[src/rtl/sum_arbiter.sv]
// Round-robin arbiter that grants one requester an accumulation session and
// sums its words until a zero word (done), a carry out (err) or a dropped request.
module sum_arbiter #(
   parameter int N_REQ = 4,
   parameter int W     = 16
) (
   input  logic                       clk,
   input  logic                       rstn,
   input  logic [N_REQ-1:0]           req,
   input  logic [N_REQ-1:0]           vld,
   input  logic [N_REQ*W-1:0]         data,
   output logic [N_REQ-1:0]           gnt,
   output logic                       rdy,
   output logic                       done,
   output logic                       err,
   output logic [$clog2(N_REQ)-1:0]   res_id,
   output logic [W-1:0]               sum
);

   localparam int IW = $clog2(N_REQ);
   localparam logic [IW:0] NREQ_W = (IW+1)'(N_REQ);

   localparam logic [1:0] S_IDLE = 2'd0;
   localparam logic [1:0] S_ACC  = 2'd1;
   localparam logic [1:0] S_FIN  = 2'd2;
   localparam logic [1:0] S_ERR  = 2'd3;

   logic [1:0]    r_state;
   logic [IW-1:0] r_gnt_idx;
   logic [IW-1:0] r_rr_ptr;
   logic [IW-1:0] r_res_id;
   logic [W-1:0]  r_acc;
   logic [W-1:0]  r_sum;

   logic [W-1:0]  w_words [N_REQ];
   logic [W-1:0]  w_word;
   logic          w_vld_g;
   logic          w_req_g;
   logic [W:0]    w_add;
   logic          w_win_found;
   logic [IW-1:0] w_win_idx;
   logic [IW:0]   w_cand;
   logic [IW:0]   w_ptr_inc;
   logic [IW-1:0] w_ptr_next;

   genvar gi;
   generate
      for (gi = 0; gi < N_REQ; gi++) begin : g_lane
         assign w_words[gi] = data[gi*W +: W];
         assign gnt[gi]     = (r_state == S_ACC) && (r_gnt_idx == IW'(gi));
      end
   endgenerate

   assign w_word  = w_words[r_gnt_idx];
   assign w_vld_g = vld[r_gnt_idx];
   assign w_req_g = req[r_gnt_idx];
   // W+1-bit accumulate: bit W is the carry that aborts the session
   assign w_add   = {1'b0, r_acc} + {1'b0, w_word};

   // Scan downward so the candidate closest to rr_ptr is the last to win
   always_comb begin
      w_win_found = 1'b0;
      w_win_idx   = '0;
      w_cand      = '0;
      for (int k = N_REQ - 1; k >= 0; k--) begin
         w_cand = {1'b0, r_rr_ptr} + (IW+1)'(k);
         if (w_cand >= NREQ_W) begin
            w_cand = w_cand - NREQ_W;
         end
         if (req[w_cand[IW-1:0]]) begin
            w_win_found = 1'b1;
            w_win_idx   = w_cand[IW-1:0];
         end
      end
   end

   always_comb begin
      w_ptr_inc  = {1'b0, r_gnt_idx} + (IW+1)'(1);
      w_ptr_next = (w_ptr_inc == NREQ_W) ? '0 : w_ptr_inc[IW-1:0];
   end

   always_ff @(posedge clk or negedge rstn) begin
      if (!rstn) begin
         r_state   <= S_IDLE;
         r_gnt_idx <= '0;
         r_rr_ptr  <= '0;
         r_res_id  <= '0;
         r_acc     <= '0;
         r_sum     <= '0;
      end else begin
         case (r_state)
            S_IDLE: begin
               if (w_win_found) begin
                  r_state   <= S_ACC;
                  r_gnt_idx <= w_win_idx;
                  r_acc     <= '0;
               end
            end
            S_ACC: begin
               if (w_vld_g) begin
                  if (w_word == '0) begin
                     r_state  <= S_FIN;
                     r_sum    <= r_acc;
                     r_res_id <= r_gnt_idx;
                  end else if (w_add[W]) begin
                     r_state  <= S_ERR;
                     r_res_id <= r_gnt_idx;
                     r_acc    <= w_add[W-1:0];
                  end else begin
                     r_acc <= w_add[W-1:0];
                  end
               end else if (!w_req_g) begin
                  r_state  <= S_IDLE;
                  r_rr_ptr <= w_ptr_next;
               end
            end
            S_FIN, S_ERR: begin
               r_state  <= S_IDLE;
               r_rr_ptr <= w_ptr_next;
            end
            default: r_state <= S_IDLE;
         endcase
      end
   end

   assign rdy    = (r_state == S_ACC);
   assign done   = (r_state == S_FIN);
   assign err    = (r_state == S_ERR);
   assign res_id = r_res_id;
   assign sum    = r_sum;

endmodule
[config.mk]
export PLATFORM = asap7
export DESIGN_NAME = sum_arbiter
export DESIGN_NICKNAME = d
export VERILOG_FILES = /design/src/rtl/sum_arbiter.sv
export SDC_FILE = /design/constraint.sdc
export NUM_CORES = 1
export LEC_CHECK = 0
export BUFFER_PORTS_ARGS = -buffer_cell BUFx2_ASAP7_75t_R
export CAP_MARGIN = 30
export CORE_AREA = 1.5 1.5 12 12.2
export CORNER = TC
export DETAILED_ROUTE_END_ITERATION = 12
export DIE_AREA = 0 0 13.5 13.7
export PLACE_DENSITY = 0.78
export SYNTH_ARGS = -nofsm -noshare
export SYNTH_HDL_FRONTEND = slang
export SYNTH_SLANG_ARGS = --single-unit
[constraint.sdc]
# times in ps, capacitances in fF
create_clock -name clk -period 450 [get_ports clk]
set_clock_uncertainty 5 [all_clocks]
set_input_delay 90 -clock clk [delete_from_list [all_inputs] [get_ports clk]]
set_output_delay 90 -clock clk [all_outputs]
set_load 3 [all_outputs]
[asap7_excerpts/config.mk]
# Some lines of asap7/config.mk
# A value set with ?= is a default, which the design's own settings replace.
export DONT_USE_CELLS          = *x1p*_ASAP7* *xp*_ASAP7*
export DONT_USE_CELLS          += SDF* ICG*
export IO_PLACER_H             ?= M4
export IO_PLACER_V             ?= M5
export MIN_ROUTING_LAYER       ?= M2
export MIN_CLK_ROUTING_LAYER   ?= M4
export MAX_ROUTING_LAYER       ?= M7
[asap7_excerpts/tech.lef]
# Some lines of asap7/lef/asap7_tech_1x_201209.lef
LAYER M2
  TYPE ROUTING ;
  DIRECTION HORIZONTAL ;
  WIDTH 0.018 ;
  PITCH 0.045 0.036 ;
END M2
LAYER M3
  TYPE ROUTING ;
  DIRECTION VERTICAL ;
  PITCH 0.036 ;
  WIDTH 0.018 ;
END M3
LAYER M4
  TYPE ROUTING ;
  DIRECTION HORIZONTAL ;
  PITCH 0.048 ;
  WIDTH 0.024 ;
END M4
LAYER M5
  TYPE ROUTING ;
  DIRECTION VERTICAL ;
  PITCH 0.048 ;
  WIDTH 0.024 ;
END M5
LAYER M6
  TYPE ROUTING ;
  DIRECTION HORIZONTAL ;
  PITCH 0.064 ;
  WIDTH 0.032 ;
END M6
LAYER M7
  TYPE ROUTING ;
  DIRECTION VERTICAL ;
  PITCH 0.064 ;
  WIDTH 0.032 ;
  TYPE ROUTING ;
  DIRECTION VERTICAL ;
END M7
# Some lines of asap7/lef/asap7sc7p5t_28_R_1x_220121a.lef
SITE asap7sc7p5t
  CLASS CORE ;
  SIZE 0.054 BY 0.270 ;
END asap7sc7p5t
[asap7_excerpts/setRC.tcl]
# Some lines of asap7/setRC.tcl
# Resistance in kohm and capacitance in fF, per um of wire. Final timing uses extracted values instead.
set_layer_rc -layer M2 -resistance 4.62311E-02 -capacitance 1.84542E-01
set_layer_rc -layer M3 -resistance 3.63251E-02 -capacitance 1.53955E-01
set_layer_rc -layer M4 -resistance 2.03083E-02 -capacitance 1.89434E-01
set_layer_rc -layer M5 -resistance 1.93005E-02 -capacitance 1.71593E-01
set_layer_rc -layer M6 -resistance 1.18619E-02 -capacitance 1.76146E-01
set_layer_rc -layer M7 -resistance 1.25311E-02 -capacitance 1.47030E-01
set_wire_rc -signal -resistance 3.23151E-02 -capacitance 1.73323E-01
set_wire_rc -clock -resistance 5.13971E-02 -capacitance 1.44549E-01
[asap7_excerpts/cells.lib]
/* Excerpt of the cell library that the flow read, with its values unchanged. Cells: for some kinds
   of gate, the type with the most instances after synthesis (run 1). It also covers part of the
   worst setup path after synthesis (run 1). Delay tables are given for some arcs of that path.
   Where several tables fit an arc's edges, the slowest sets its delay; tables that set no delay on
   this path are left out. All files have the units and conditions of the first. Everything else is
   left out. */
/* asap7/lib/NLDM/asap7sc7p5t_AO_RVT_TT_nldm_211120.lib.gz */
library (asap7sc7p5t_AO_RVT_TT_nldm_211120) {
  delay_model : table_lookup;
  capacitive_load_unit (1,ff);
  leakage_power_unit : "1pW";
  time_unit : "1ps";
  voltage_unit : "1V";
  nom_temperature : 25;
  nom_voltage : 0.7;
  operating_conditions (PVT_0P7V_25C) {
    process : 1;
    temperature : 25;
    voltage : 0.7;
  }
  lu_table_template (delay_template_7x7_x1) {
    variable_1 : input_net_transition;
    variable_2 : total_output_net_capacitance;
  }
  cell (AO21x1_ASAP7_75t_R) {
    area : 0.08748;
    leakage_power () {
      value : 121.333;
    }
    pin (Y) {
      direction : output;
      function : "(A1 * A2) + (B)";
      max_capacitance : 46.08;
    }
    pin (A1) {
      direction : input;
      capacitance : 0.556025;
      rise_capacitance : 0.556025;
      fall_capacitance : 0.547479;
    }
    pin (A2) {
      direction : input;
      capacitance : 0.57002;
      rise_capacitance : 0.57002;
      fall_capacitance : 0.56961;
    }
    pin (B) {
      direction : input;
      capacitance : 0.570737;
      rise_capacitance : 0.56451;
      fall_capacitance : 0.570737;
    }
  }
  cell (AO221x1_ASAP7_75t_R) {
    area : 0.1458;
    pin (Y) {
      direction : output;
      function : "(A1 * A2) + (B1 * B2) + (C)";
      max_capacitance : 46.08;
      timing () {
        related_pin : "B1";
        timing_sense : positive_unate;
        timing_type : combinational;
        when : "(A1 * !A2 * B2 * !C)";
        cell_fall (delay_template_7x7_x1) {
          index_1 ("5, 10, 20, 40, 80, 160, 320");
          index_2 ("0.72, 1.44, 2.88, 5.76, 11.52, 23.04, 46.08");
          values ( \
            "26.8855, 30.4785, 36.3988, 46.6858, 65.8025, 103.277, 177.973", \
            "28.1389, 31.7204, 37.649, 47.9072, 67.0472, 104.522, 179.218", \
            "30.8034, 34.3809, 40.309, 50.6063, 69.7396, 107.217, 181.914", \
            "36.5942, 40.2273, 46.1038, 56.44, 75.547, 113.018, 187.709", \
            "44.5394, 48.2305, 54.4412, 64.9621, 84.3403, 121.848, 196.551", \
            "55.5984, 59.5933, 65.8996, 76.4503, 95.9521, 133.813, 208.627", \
            "70.2186, 74.693, 81.4212, 92.3524, 111.792, 149.34, 224.652" \
          );
        }
      }
    }
    pin (A1) {
      direction : input;
      capacitance : 0.47191;
      rise_capacitance : 0.464921;
      fall_capacitance : 0.47191;
    }
    pin (A2) {
      direction : input;
      capacitance : 0.437606;
      rise_capacitance : 0.435392;
      fall_capacitance : 0.437606;
    }
    pin (B1) {
      direction : input;
      capacitance : 0.517836;
      rise_capacitance : 0.517645;
      fall_capacitance : 0.517836;
    }
    pin (B2) {
      direction : input;
      capacitance : 0.484954;
      rise_capacitance : 0.484954;
      fall_capacitance : 0.479405;
    }
    pin (C) {
      direction : input;
      capacitance : 0.481658;
      rise_capacitance : 0.475252;
      fall_capacitance : 0.481658;
    }
  }
}
/* asap7/lib/NLDM/asap7sc7p5t_INVBUF_RVT_TT_nldm_220122.lib.gz */
library (asap7sc7p5t_INVBUF_RVT_TT_nldm_211120) {
  cell (INVx1_ASAP7_75t_R) {
    area : 0.04374;
    leakage_power () {
      value : 51.1588;
    }
    pin (Y) {
      direction : output;
      function : "!A";
      max_capacitance : 46.08;
    }
    pin (A) {
      direction : input;
      capacitance : 0.619928;
      rise_capacitance : 0.619928;
      fall_capacitance : 0.619647;
    }
  }
}
/* asap7/lib/NLDM/asap7sc7p5t_OA_RVT_TT_nldm_211120.lib.gz */
library (asap7sc7p5t_OA_RVT_TT_nldm_211120) {
  lu_table_template (delay_template_7x7_x1) {
    variable_1 : input_net_transition;
    variable_2 : total_output_net_capacitance;
  }
  cell (OA21x2_ASAP7_75t_R) {
    area : 0.10206;
    leakage_power () {
      value : 177.822;
    }
    pin (Y) {
      direction : output;
      function : "(A1 * B) + (A2 * B)";
      max_capacitance : 92.16;
    }
    pin (A1) {
      direction : input;
      capacitance : 0.554684;
      rise_capacitance : 0.547145;
      fall_capacitance : 0.554684;
    }
    pin (A2) {
      direction : input;
      capacitance : 0.584891;
      rise_capacitance : 0.583924;
      fall_capacitance : 0.584891;
    }
    pin (B) {
      direction : input;
      capacitance : 0.572654;
      rise_capacitance : 0.572654;
      fall_capacitance : 0.565111;
    }
  }
  cell (OA31x2_ASAP7_75t_R) {
    area : 0.2187;
    pin (Y) {
      direction : output;
      function : "(A1 * B1) + (A2 * B1) + (A3 * B1)";
      max_capacitance : 92.16;
      timing () {
        related_pin : "A1";
        timing_sense : positive_unate;
        timing_type : combinational;
        cell_fall (delay_template_7x7_x1) {
          index_1 ("5, 10, 20, 40, 80, 160, 320");
          index_2 ("1.44, 2.88, 5.76, 11.52, 23.04, 46.08, 92.16");
          values ( \
            "24.3715, 27.9134, 33.7239, 43.8603, 62.9406, 100.468, 175.314", \
            "25.5428, 29.086, 34.9003, 45.0631, 64.1225, 101.648, 176.495", \
            "27.5738, 31.1064, 36.925, 47.0747, 66.1592, 103.678, 178.527", \
            "31.0092, 34.6143, 40.5033, 50.7221, 69.6559, 107.182, 182.02", \
            "35.7742, 39.5231, 45.6034, 55.977, 75.1984, 112.774, 187.59", \
            "42.3209, 46.3476, 52.7289, 63.3555, 82.7643, 120.439, 195.324", \
            "50.1912, 54.6894, 61.642, 72.7263, 92.3976, 130.247, 205.246" \
          );
        }
      }
    }
    pin (A1) {
      direction : input;
      capacitance : 0.881756;
      rise_capacitance : 0.865563;
      fall_capacitance : 0.881756;
    }
    pin (A2) {
      direction : input;
      capacitance : 0.886317;
      rise_capacitance : 0.871746;
      fall_capacitance : 0.886317;
    }
    pin (A3) {
      direction : input;
      capacitance : 1.06364;
      rise_capacitance : 1.06364;
      fall_capacitance : 1.06217;
    }
    pin (B1) {
      direction : input;
      capacitance : 0.5018;
      rise_capacitance : 0.5018;
      fall_capacitance : 0.494049;
    }
  }
}
/* asap7/lib/NLDM/asap7sc7p5t_SEQ_RVT_TT_nldm_220123.lib */
library (asap7sc7p5t_SEQ_RVT_TT_nldm_220123) {
  cell (DFFASRHQNx1_ASAP7_75t_R) {
    area : 0.37908;
    leakage_power () {
      value : 288.555;
    }
    pin (QN) {
      direction : output;
      function : "IQN";
      max_capacitance : 46.08;
    }
    pin (CLK) {
      direction : input;
      capacitance : 0.462899;
      rise_capacitance : 0.462899;
      fall_capacitance : 0.461096;
    }
    pin (D) {
      direction : input;
      capacitance : 0.561679;
      rise_capacitance : 0.561679;
      fall_capacitance : 0.558755;
    }
    pin (RESETN) {
      direction : input;
      capacitance : 0.73979;
      rise_capacitance : 0.73979;
      fall_capacitance : 0.737324;
    }
    pin (SETN) {
      direction : input;
      capacitance : 1.07945;
      rise_capacitance : 1.07724;
      fall_capacitance : 1.07945;
    }
    ff (IQN,IQNN) {
      clear : "!SETN";
      clocked_on : "CLK";
      next_state : "!D";
      preset : "!RESETN";
    }
  }
}
/* asap7/lib/NLDM/asap7sc7p5t_SIMPLE_RVT_TT_nldm_211120.lib.gz */
library (asap7sc7p5t_SIMPLE_RVT_TT_nldm_211120) {
  cell (NAND2x1_ASAP7_75t_R) {
    area : 0.08748;
    leakage_power () {
      value : 91.2355;
    }
    pin (Y) {
      direction : output;
      function : "(!A) + (!B)";
      max_capacitance : 46.08;
    }
    pin (A) {
      direction : input;
      capacitance : 0.990183;
      rise_capacitance : 0.990183;
      fall_capacitance : 0.953971;
    }
    pin (B) {
      direction : input;
      capacitance : 0.990331;
      rise_capacitance : 0.988843;
      fall_capacitance : 0.990331;
    }
  }
}
; Use of the excerpt's cells after synthesis (run 1)
[synth_cell_usage]
columns = lib_cell, count, total_area_um2
row1 = INVx1, 60, 2.624
row2 = NAND2x1, 59, 5.161
row3 = DFFASRHQNx1, 40, 15.163
row4 = OA21x2, 38, 3.878
row5 = AO21x1, 22, 1.925
row6 = OA31x2, 4, 0.875
row7 = AO221x1, 4, 0.583
row8 = other types (33), 204, 23.634
row9 = all cells, 431, 53.844

; Worst setup path after synthesis (run 1), arc by arc
; No wires, ideal clock.
[synth_launch]
path_kind = flip-flop to flip-flop
launch_clock_arrival_ps = 0.0
[synth_path_arcs]
columns = lib_cell, arc, edge_in_out, in_slew_ps, output_load_fF, arc_delay_ps
row1 = DFFASRHQNx1, CLK->QN, rise->rise, 0.0, 2.34, 60.1
row2 = BUFx12f, A->Y, rise->rise, 34.5, 9.37, 25.4
row3 = BUFx12f, A->Y, rise->rise, 13.0, 9.61, 19.7
row4 = NAND2x1, A->Y, rise->fall, 12.5, 0.39, 8.2
row5 = OA211x2, B->Y, fall->fall, 6.6, 1.10, 34.7
row6 = OR3x2, C->Y, fall->fall, 14.4, 1.98, 38.6
row7 = FAx1, CI->CON, fall->rise, 16.6, 0.62, 21.3
row8 = INVx1, A->Y, rise->fall, 38.4, 2.42, 22.0
row9 = OA31x2, A1->Y, fall->fall, 24.7, 0.89, 27.0
row10 = OA31x2, A2->Y, fall->fall, 12.3, 1.35, 25.5
row11 = AO221x1, B1->Y, fall->fall, 13.1, 2.11, 35.3
row12 = OA22x2, A1->Y, fall->fall, 21.6, 2.62, 31.9
row13 = OA21x2, A1->Y, fall->fall, 16.0, 0.96, 25.5
row14 = XOR2x2, B->Y, fall->rise, 9.8, 1.52, 34.4
row15 = AND4x1, D->Y, rise->rise, 13.5, 0.56, 30.1
row16 = AO21x1, B->Y, rise->rise, 14.1, 0.56, 16.1
[synth_path_end]
arrival_ps = 455.8
required_ps = 426.0
path_slack_ps = -29.8

==> summary.txt, run 1 <==
Outcome = finished, violations left
Failing checks = negative setup slack
Detailed Route WL = 1110 um
Rows = 39
CP top delay family = compound AO/OA/AOI/OAI gates
WP data arrival = 514 ps
CP Class = register to register
Antenna Nets Post-Route = 0
Total number of H-tree levels = 2
Vias = 4302
FF/Latch Area = 15.2 um2
Cell Pwr Density = 17700 nW/um2
Crit-path max cell delay = 71 ps
RSZ-0062 raised after global routing = yes
Cell mode on critical path = OA31x2
Synth warn = 1
Die Ht = 13.7 um
Number of global-route vias before repair = 3924
Commonest non-fill, non-tap cell in the layout = BUFx2
Sequential cell area fraction in the yosys report = 28.2%
CTS sink cnt = 40
Most frequent cells in the layout = BUFx2, INVx1, NAND2x1
Cell area after synthesis = 53.8 um2
DIE AREA = 185 um2
Total global routing overflow = 0
Pre-CTS setup slack = -32.9 ps
Worst path cell trace = BUFx6f > NAND2x1 > OA211x2 > OR3x2 > FAx1 > INVx1 > OA31x2 > OA31x2 > AO221x1 > OA22x2 > OA21x2 > XOR2x2 > AND4x1 > AO21x1
WL per Instance = 1.64 um
Final setup fails = 29
Area of the multi-input gates = 33.6 um2
Crit path required time = 485 ps
Leak Pwr = 51.6 nW
Worst-Margin Slew = 176 ps
Cts hold-fix bufs = 0
Fin util = 61.3%
Iter 0 DRT Violations = 67
Async S/R FF share, synth = 100%
Slew margin rel. = 45.0%
Io pins = 99
Initial Util = 48.8%
Critical path endpoint category = register
Hold Worst Slack = 55.7 ps
Netlist cell types = 40
Yosys reg bits = 40
Fin crit period = 478 ps
CP Max Fanout = 11
Reg2Reg Setup Slack = -28 ps
Cell count after synthesis = 431
Max-Cap Viols = 0
Largest net degree at the start of global routing = 41
Peak VDD IR = 5360 uV
Clock transition at path regs = 40 ps
CTS Buffer Depth = 2
HPWL Detailed = 959 um
Num CTS Buffers = 5
Final clock period utilization by the worst path = 106%
Drc violations = 0
Fraction of layout cells with a size suffix above 1 = 50.3%
Final Hold Fails = 0
Fill cells = 606
FMAX = 2090 MHz
Synthesis-to-finish area growth = 25.6%
Port-buffer cells = 98
CTS tree = built
Worst min path class = input port to async pin
# diodes = 0
Slowest cell on crit path = DFFASRHQNx1
CP bufs+invs = 2
Avg Cell Area, Syn = 0.125 um2
Layout net count = 672
Root buf cell = BUFx2
RePlAce Congestion = 0.571
Core ar. = 110 um2
Clock latency on the worst-skew pair = 57 ps
Post-route setup slack = -28.3 ps
Overall die width = 13.5 um
Ys flop type = DFFASRHQNx1
CP Launch Type = register
Slew Limit Fails = 0
First-pass GRT wire length = 1800 um
1st-pass router iterations = 4
Total Routing Usage GR = 7.22%
Via density = 6.36
==> routing by layer <==
metal  GRT usage, %  vias to the layer above  wire length (um)
M7                0                        -                 0
M2             16.4                     2267               431
M1                -                     1756                 -
M6                0                        0                 0
M5             2.17                        0                35
M3             13.7                      236               509
M4             3.21                       43               129
==> layout make-up <==
type,instances,share of cell area (%)
clock inverters,3,0.410
well taps,78,3.36
tie cells,40,2.59
inverters,61,3.97
multi-input cells,305,49.7
clock buffers,5,0.539
repair buffers,144,17.0
flip-flops and latches,40,22.4
==> state kept, by name (all words and copies together), names as in the netlist <==
signal / count
r_acc: 16
r_rr_ptr: 2
sum: 16
res_id: 2
r_state: 2
r_gnt_idx: 2
==> worst reg2reg max path, stage delays in order (launching register included) <==
cell and delay [ps]:
DFFASRHQNx1 71, BUFx6f 28, NAND2x1 13, OA211x2 36, OR3x2 39, FAx1 22
INVx1 23, OA31x2 28, OA31x2 25, AO221x1 33, OA22x2 32, OA21x2 26
XOR2x2 34, AND4x1 31, AO21x1 17
==> timing repair <==
item                       CTS  global route
setup endpoints to repair   28            34
gates resized for setup      1             0
setup buffers                1             0
==> stage by stage <==
stage	total power, mW	TNS (ps)	cells	cell area [um2]
after CTS	1.20	-115	676	67.6
after global placement	1.13	-79.0	667	66.8
after floorplan	0.974	-66.1	470	55.6
after detailed placement	1.14	-94.3	667	66.8
after global routing	1.24	-579	676	67.6
final	1.20	-282	676	67.6
==> worst paths after layout <==
path                                    from      endpoint  cells past startpoint
worst min-delay path                    rstn       sum[15]                      1
worst max-delay path            r_gnt_idx[0]     r_acc[14]                     14
min in group clk                      req[3]  r_gnt_idx[1]                      4
max in group asynchronous               rstn        sum[7]                      1
worst max register to register  r_gnt_idx[0]     r_acc[14]                     14
worst min register to register     r_acc[15]     r_acc[15]                      1
==> where the power goes <==
group,switching [mW],internal (mW)
Clock,0.0378,0.0149
Sequential,0.0517,0.131
Combinational,0.437,0.526
==> cells by family after synthesis <==
family,after synthesis,synth area share (%)
AO/OA/AOI/OAI,135,29.3
XOR/XNOR,24,7.18
other,1,0.0812
flip-flops,40,28.2
adder cells (fa/ha/maj),12,3.06
buffers and inverters,85,9.45
AND/OR/NAND/NOR,134,22.8
==> cell usage after synthesis (6+ instances only) <==
cell | number | share of area (%)
OAI22x1 | 7 | 1.9
DFFASRHQNx1 | 40 | 28
XNOR2x2 | 14 | 4.2
NAND2x1 | 59 | 9.6
OR2x2 | 21 | 3.4
OA211x2 | 31 | 6.7
NOR2x1 | 6 | 0.97
AND2x2 | 9 | 1.5
INVx1 | 60 | 4.9
OA21x2 | 38 | 7.2
XOR2x2 | 9 | 2.7
OAI21x1 | 14 | 3.0
AO21x1 | 22 | 3.6
BUFx2 | 17 | 2.3
AND3x1 | 10 | 1.6
MAJx2 | 11 | 2.7
OR3x1 | 14 | 2.3
No activity file was read; power rests on OpenSTA's default activity.
==> run 2: changes to the inputs <==
--- a/config.mk
+++ b/config.mk
@@ -7,11 +7,12 @@
 export LEC_CHECK = 0
 export BUFFER_PORTS_ARGS = -buffer_cell BUFx2_ASAP7_75t_R
 export CAP_MARGIN = 30
-export CORE_AREA = 1.5 1.5 12 12.2
+export CORE_AREA = 1.5 1.5 17 17.2
 export CORNER = TC
+export CTS_BUF_LIST = BUFx4_ASAP7_75t_R
 export DETAILED_ROUTE_END_ITERATION = 12
-export DIE_AREA = 0 0 13.5 13.7
-export PLACE_DENSITY = 0.78
+export DIE_AREA = 0 0 18.5 18.7
+export RECOVER_POWER = 100
 export SYNTH_ARGS = -nofsm -noshare
 export SYNTH_HDL_FRONTEND = slang
 export SYNTH_SLANG_ARGS = --single-unit
==> run 2 against run 1 <==
The flow still finishes with violations (negative setup slack). Clock power up 12%. First-iteration DRC count down 36%. Register-to-register slack about the same. Non-clock buffer count up 1.
==> summary.txt, run 2 (same netlist as run 1, synthesis figures left out) <==
CP Launch Type = register
Slew margin rel. = 41.2% (-3.7 points)
CTS sink cnt = 40 (unchanged)
Sw Ratio = 43.4% (-0.50 points)
# diodes = 0 (unchanged)
Worst min path class = input port to async pin
Sw power = 0.536 mW (+1.9%)
CTS tree = built
Via density = 6.01 (-5.6%)
Cts hold-fix bufs = 0 (unchanged)
Leak Pwr = 53.1 nW (+2.9%)
Area of the multi-input gates = 34.0 um2 (+1.3%)
CP Class = register to register
Most frequent cells in the layout = BUFx2, INVx1, NAND2x1
1st-pass router iterations = 2 (-2)
FF/Latch Area = 15.2 um2 (unchanged)
Rows = 57 (+46%)
Non-Filler Instances = 713 (+5.5%)
Port-buffer cells = 98 (unchanged)
Total number of H-tree levels = 2 (unchanged)
DIE AREA = 346 um2 (+87%)
Die Ht = 18.7 um (+36%)
Core ar. = 238 um2 (+120%)
Iter 0 DRT Violations = 43 (-36%)
Outcome = finished, violations left
Seq pwr share = 14.7% (-0.6 points)
CTS Buffer Depth = 2 (unchanged)
HPWL Detailed = 1110 um (+16%)
Peak VDD IR = 3510 uV (-34%)
FF-to-FF Start = r_gnt_idx[0]
CP startpoint = r_gnt_idx[0]
Overall die width = 18.5 um (+37%)
M3 WL = 578 um (+14%)
Post-route cell area = 69.8 um2 (+3.2%)
Root buf cell = BUFx4
Placed cells = 700 (+4.9%)
Commonest non-fill, non-tap cell in the layout = BUFx2
CP Max Fanout = 16 (+5)
Final setup fails = 15 (-48%)
Final clock period utilization by the worst path = 106% (-0.26 points)
Final setup TNS = -155 ps (+127 ps)
WP data arrival = 512 ps (-2 ps)
Clock latency on the worst-skew pair = 58 ps (about the same)
Initial Util = 22.7% (-26 points)
Detailed Route WL = 1310 um (+19%)
Layout net count = 673 (+0.15%)
Fill cells = 1117 (+84%)
Cell Pwr Density = 17700 nW/um2 (-0.13%)
Hold Worst Slack = 54.5 ps (-1.20 ps)
Number of global-route vias before repair = 3915 (-0.23%)
Wire length on M2 = 571 um (+32%)
Largest net degree at the start of global routing = 41 (unchanged)
Post-route setup slack = -27.1 ps (+1.16 ps)
Failing checks = negative setup slack
WL per Instance = 1.84 um (+12%)
Pre-CTS setup slack = -34.1 ps (-1.16 ps)
Pint = 0.698 mW (+4.0%)
Slew Limit Fails = 0 (unchanged)
FMAX = 2100 MHz (+0.24%)
Io pins = 99 (unchanged)
Gate power share = 80.5% (+0.2 points)
Fin crit period = 477 ps (-1.16 ps)
Drc violations = 0 (unchanged)
Synthesis-to-finish area growth = 29.7%
Max-Cap Viols = 0 (unchanged)
Total global routing overflow = 0 (unchanged)
Pwr Total = 1.23 mW (+3.1%)
Total Routing Usage GR = 4.52% (-2.7 points)
RSZ-0062 raised after global routing = yes
Final Hold Fails = 0 (unchanged)
Vias = 4282 (-0.46%)
RePlAce Congestion = 0.554 (-2.9%)
Antenna Nets Post-Route = 0 (unchanged)
Fin util = 29.4% (-32 points)
Clock network fraction of total power = 4.8% (+0.4 points)
Critical path endpoint category = register
Clock transition at path regs = 26 ps (-15 ps)
Fraction of layout cells with a size suffix above 1 = 51.1% (+0.75 points)
First-pass GRT wire length = 2010 um (+12%)
Crit path required time = 484 ps (about the same)
Worst-Margin Slew = 188 ps (+12.0 ps)
Dpl cell area = 67.9 um2 (+1.5%)
Num CTS Buffers = 5 (unchanged)
M4 wire length = 122 um (-5.4%)
run 2: cell count changes in the layout (fill, tap and decap cells not counted), moves of 3 or more:
cell,previous run,this run
BUFx2,103,99
BUFx6f,4,10
BUFx3,41,34
BUFx4,0,5
INVx3,1,4
run 2: per-layer routing:
metal	global-route usage (%)	share of wire (%)
M2	10.6	44
M3	8.31	44
M4	2.05	9.3
M5	1.19	3.0
M6	0	0
M7	0	0
run 2: area by class of cell:
class                           count  share of cell area [%]
Tie cell                           40                    2.51
Clock buffer                        5                   0.731
Inverter                           61                    3.86
Clock inverter                      3                   0.313
Multi-Input combinational cell    305                    48.7
Timing Repair Buffer              145                    17.4
Sequential cell                    40                    21.7
Tap cell                          114                    4.76
run 2: power groups by stage:
stage                     Sequential, mW  Clock [mW]  Combinational (mW)
after CTS                          0.182      0.0608               0.992
final                              0.181      0.0591               0.994
after global placement             0.184           0               0.968
after global routing               0.185      0.0645                1.04
after detailed placement           0.184           0               0.972
after floorplan                    0.165           0               0.809
run 2: final timing paths:
path	endpoint	slack, ps	depth (start not counted)
hold reg to reg	res_id[0]	66	2
hold / removal	r_acc[7]	55	1
min in group clk	res_id[0]	66	2
max in group asynchronous	r_acc[14]	344	1
setup reg to reg	r_acc[14]	-27	13
setup / recovery	r_acc[14]	-27	13
run 2: worst max-delay path: stages (launching register included):
cell and delay [ps]:
DFFASRHQNx1 69, BUFx6f 29, BUFx3 24, BUFx3 32, NAND2x1 19, OA211x2 28, AO21x1 28, XNOR2x2 42
OR4x1 39, OA22x2 32, OA21x2 26, XOR2x2 34, AND4x1 30, AO21x1 16
run 2: repair_timing:
item	4_1_cts	5_1_grt
setup buffers	3	1
cloned	0	1
setup endpoints to repair	11	34
resized for setup	6	7
pin swaps	0	2
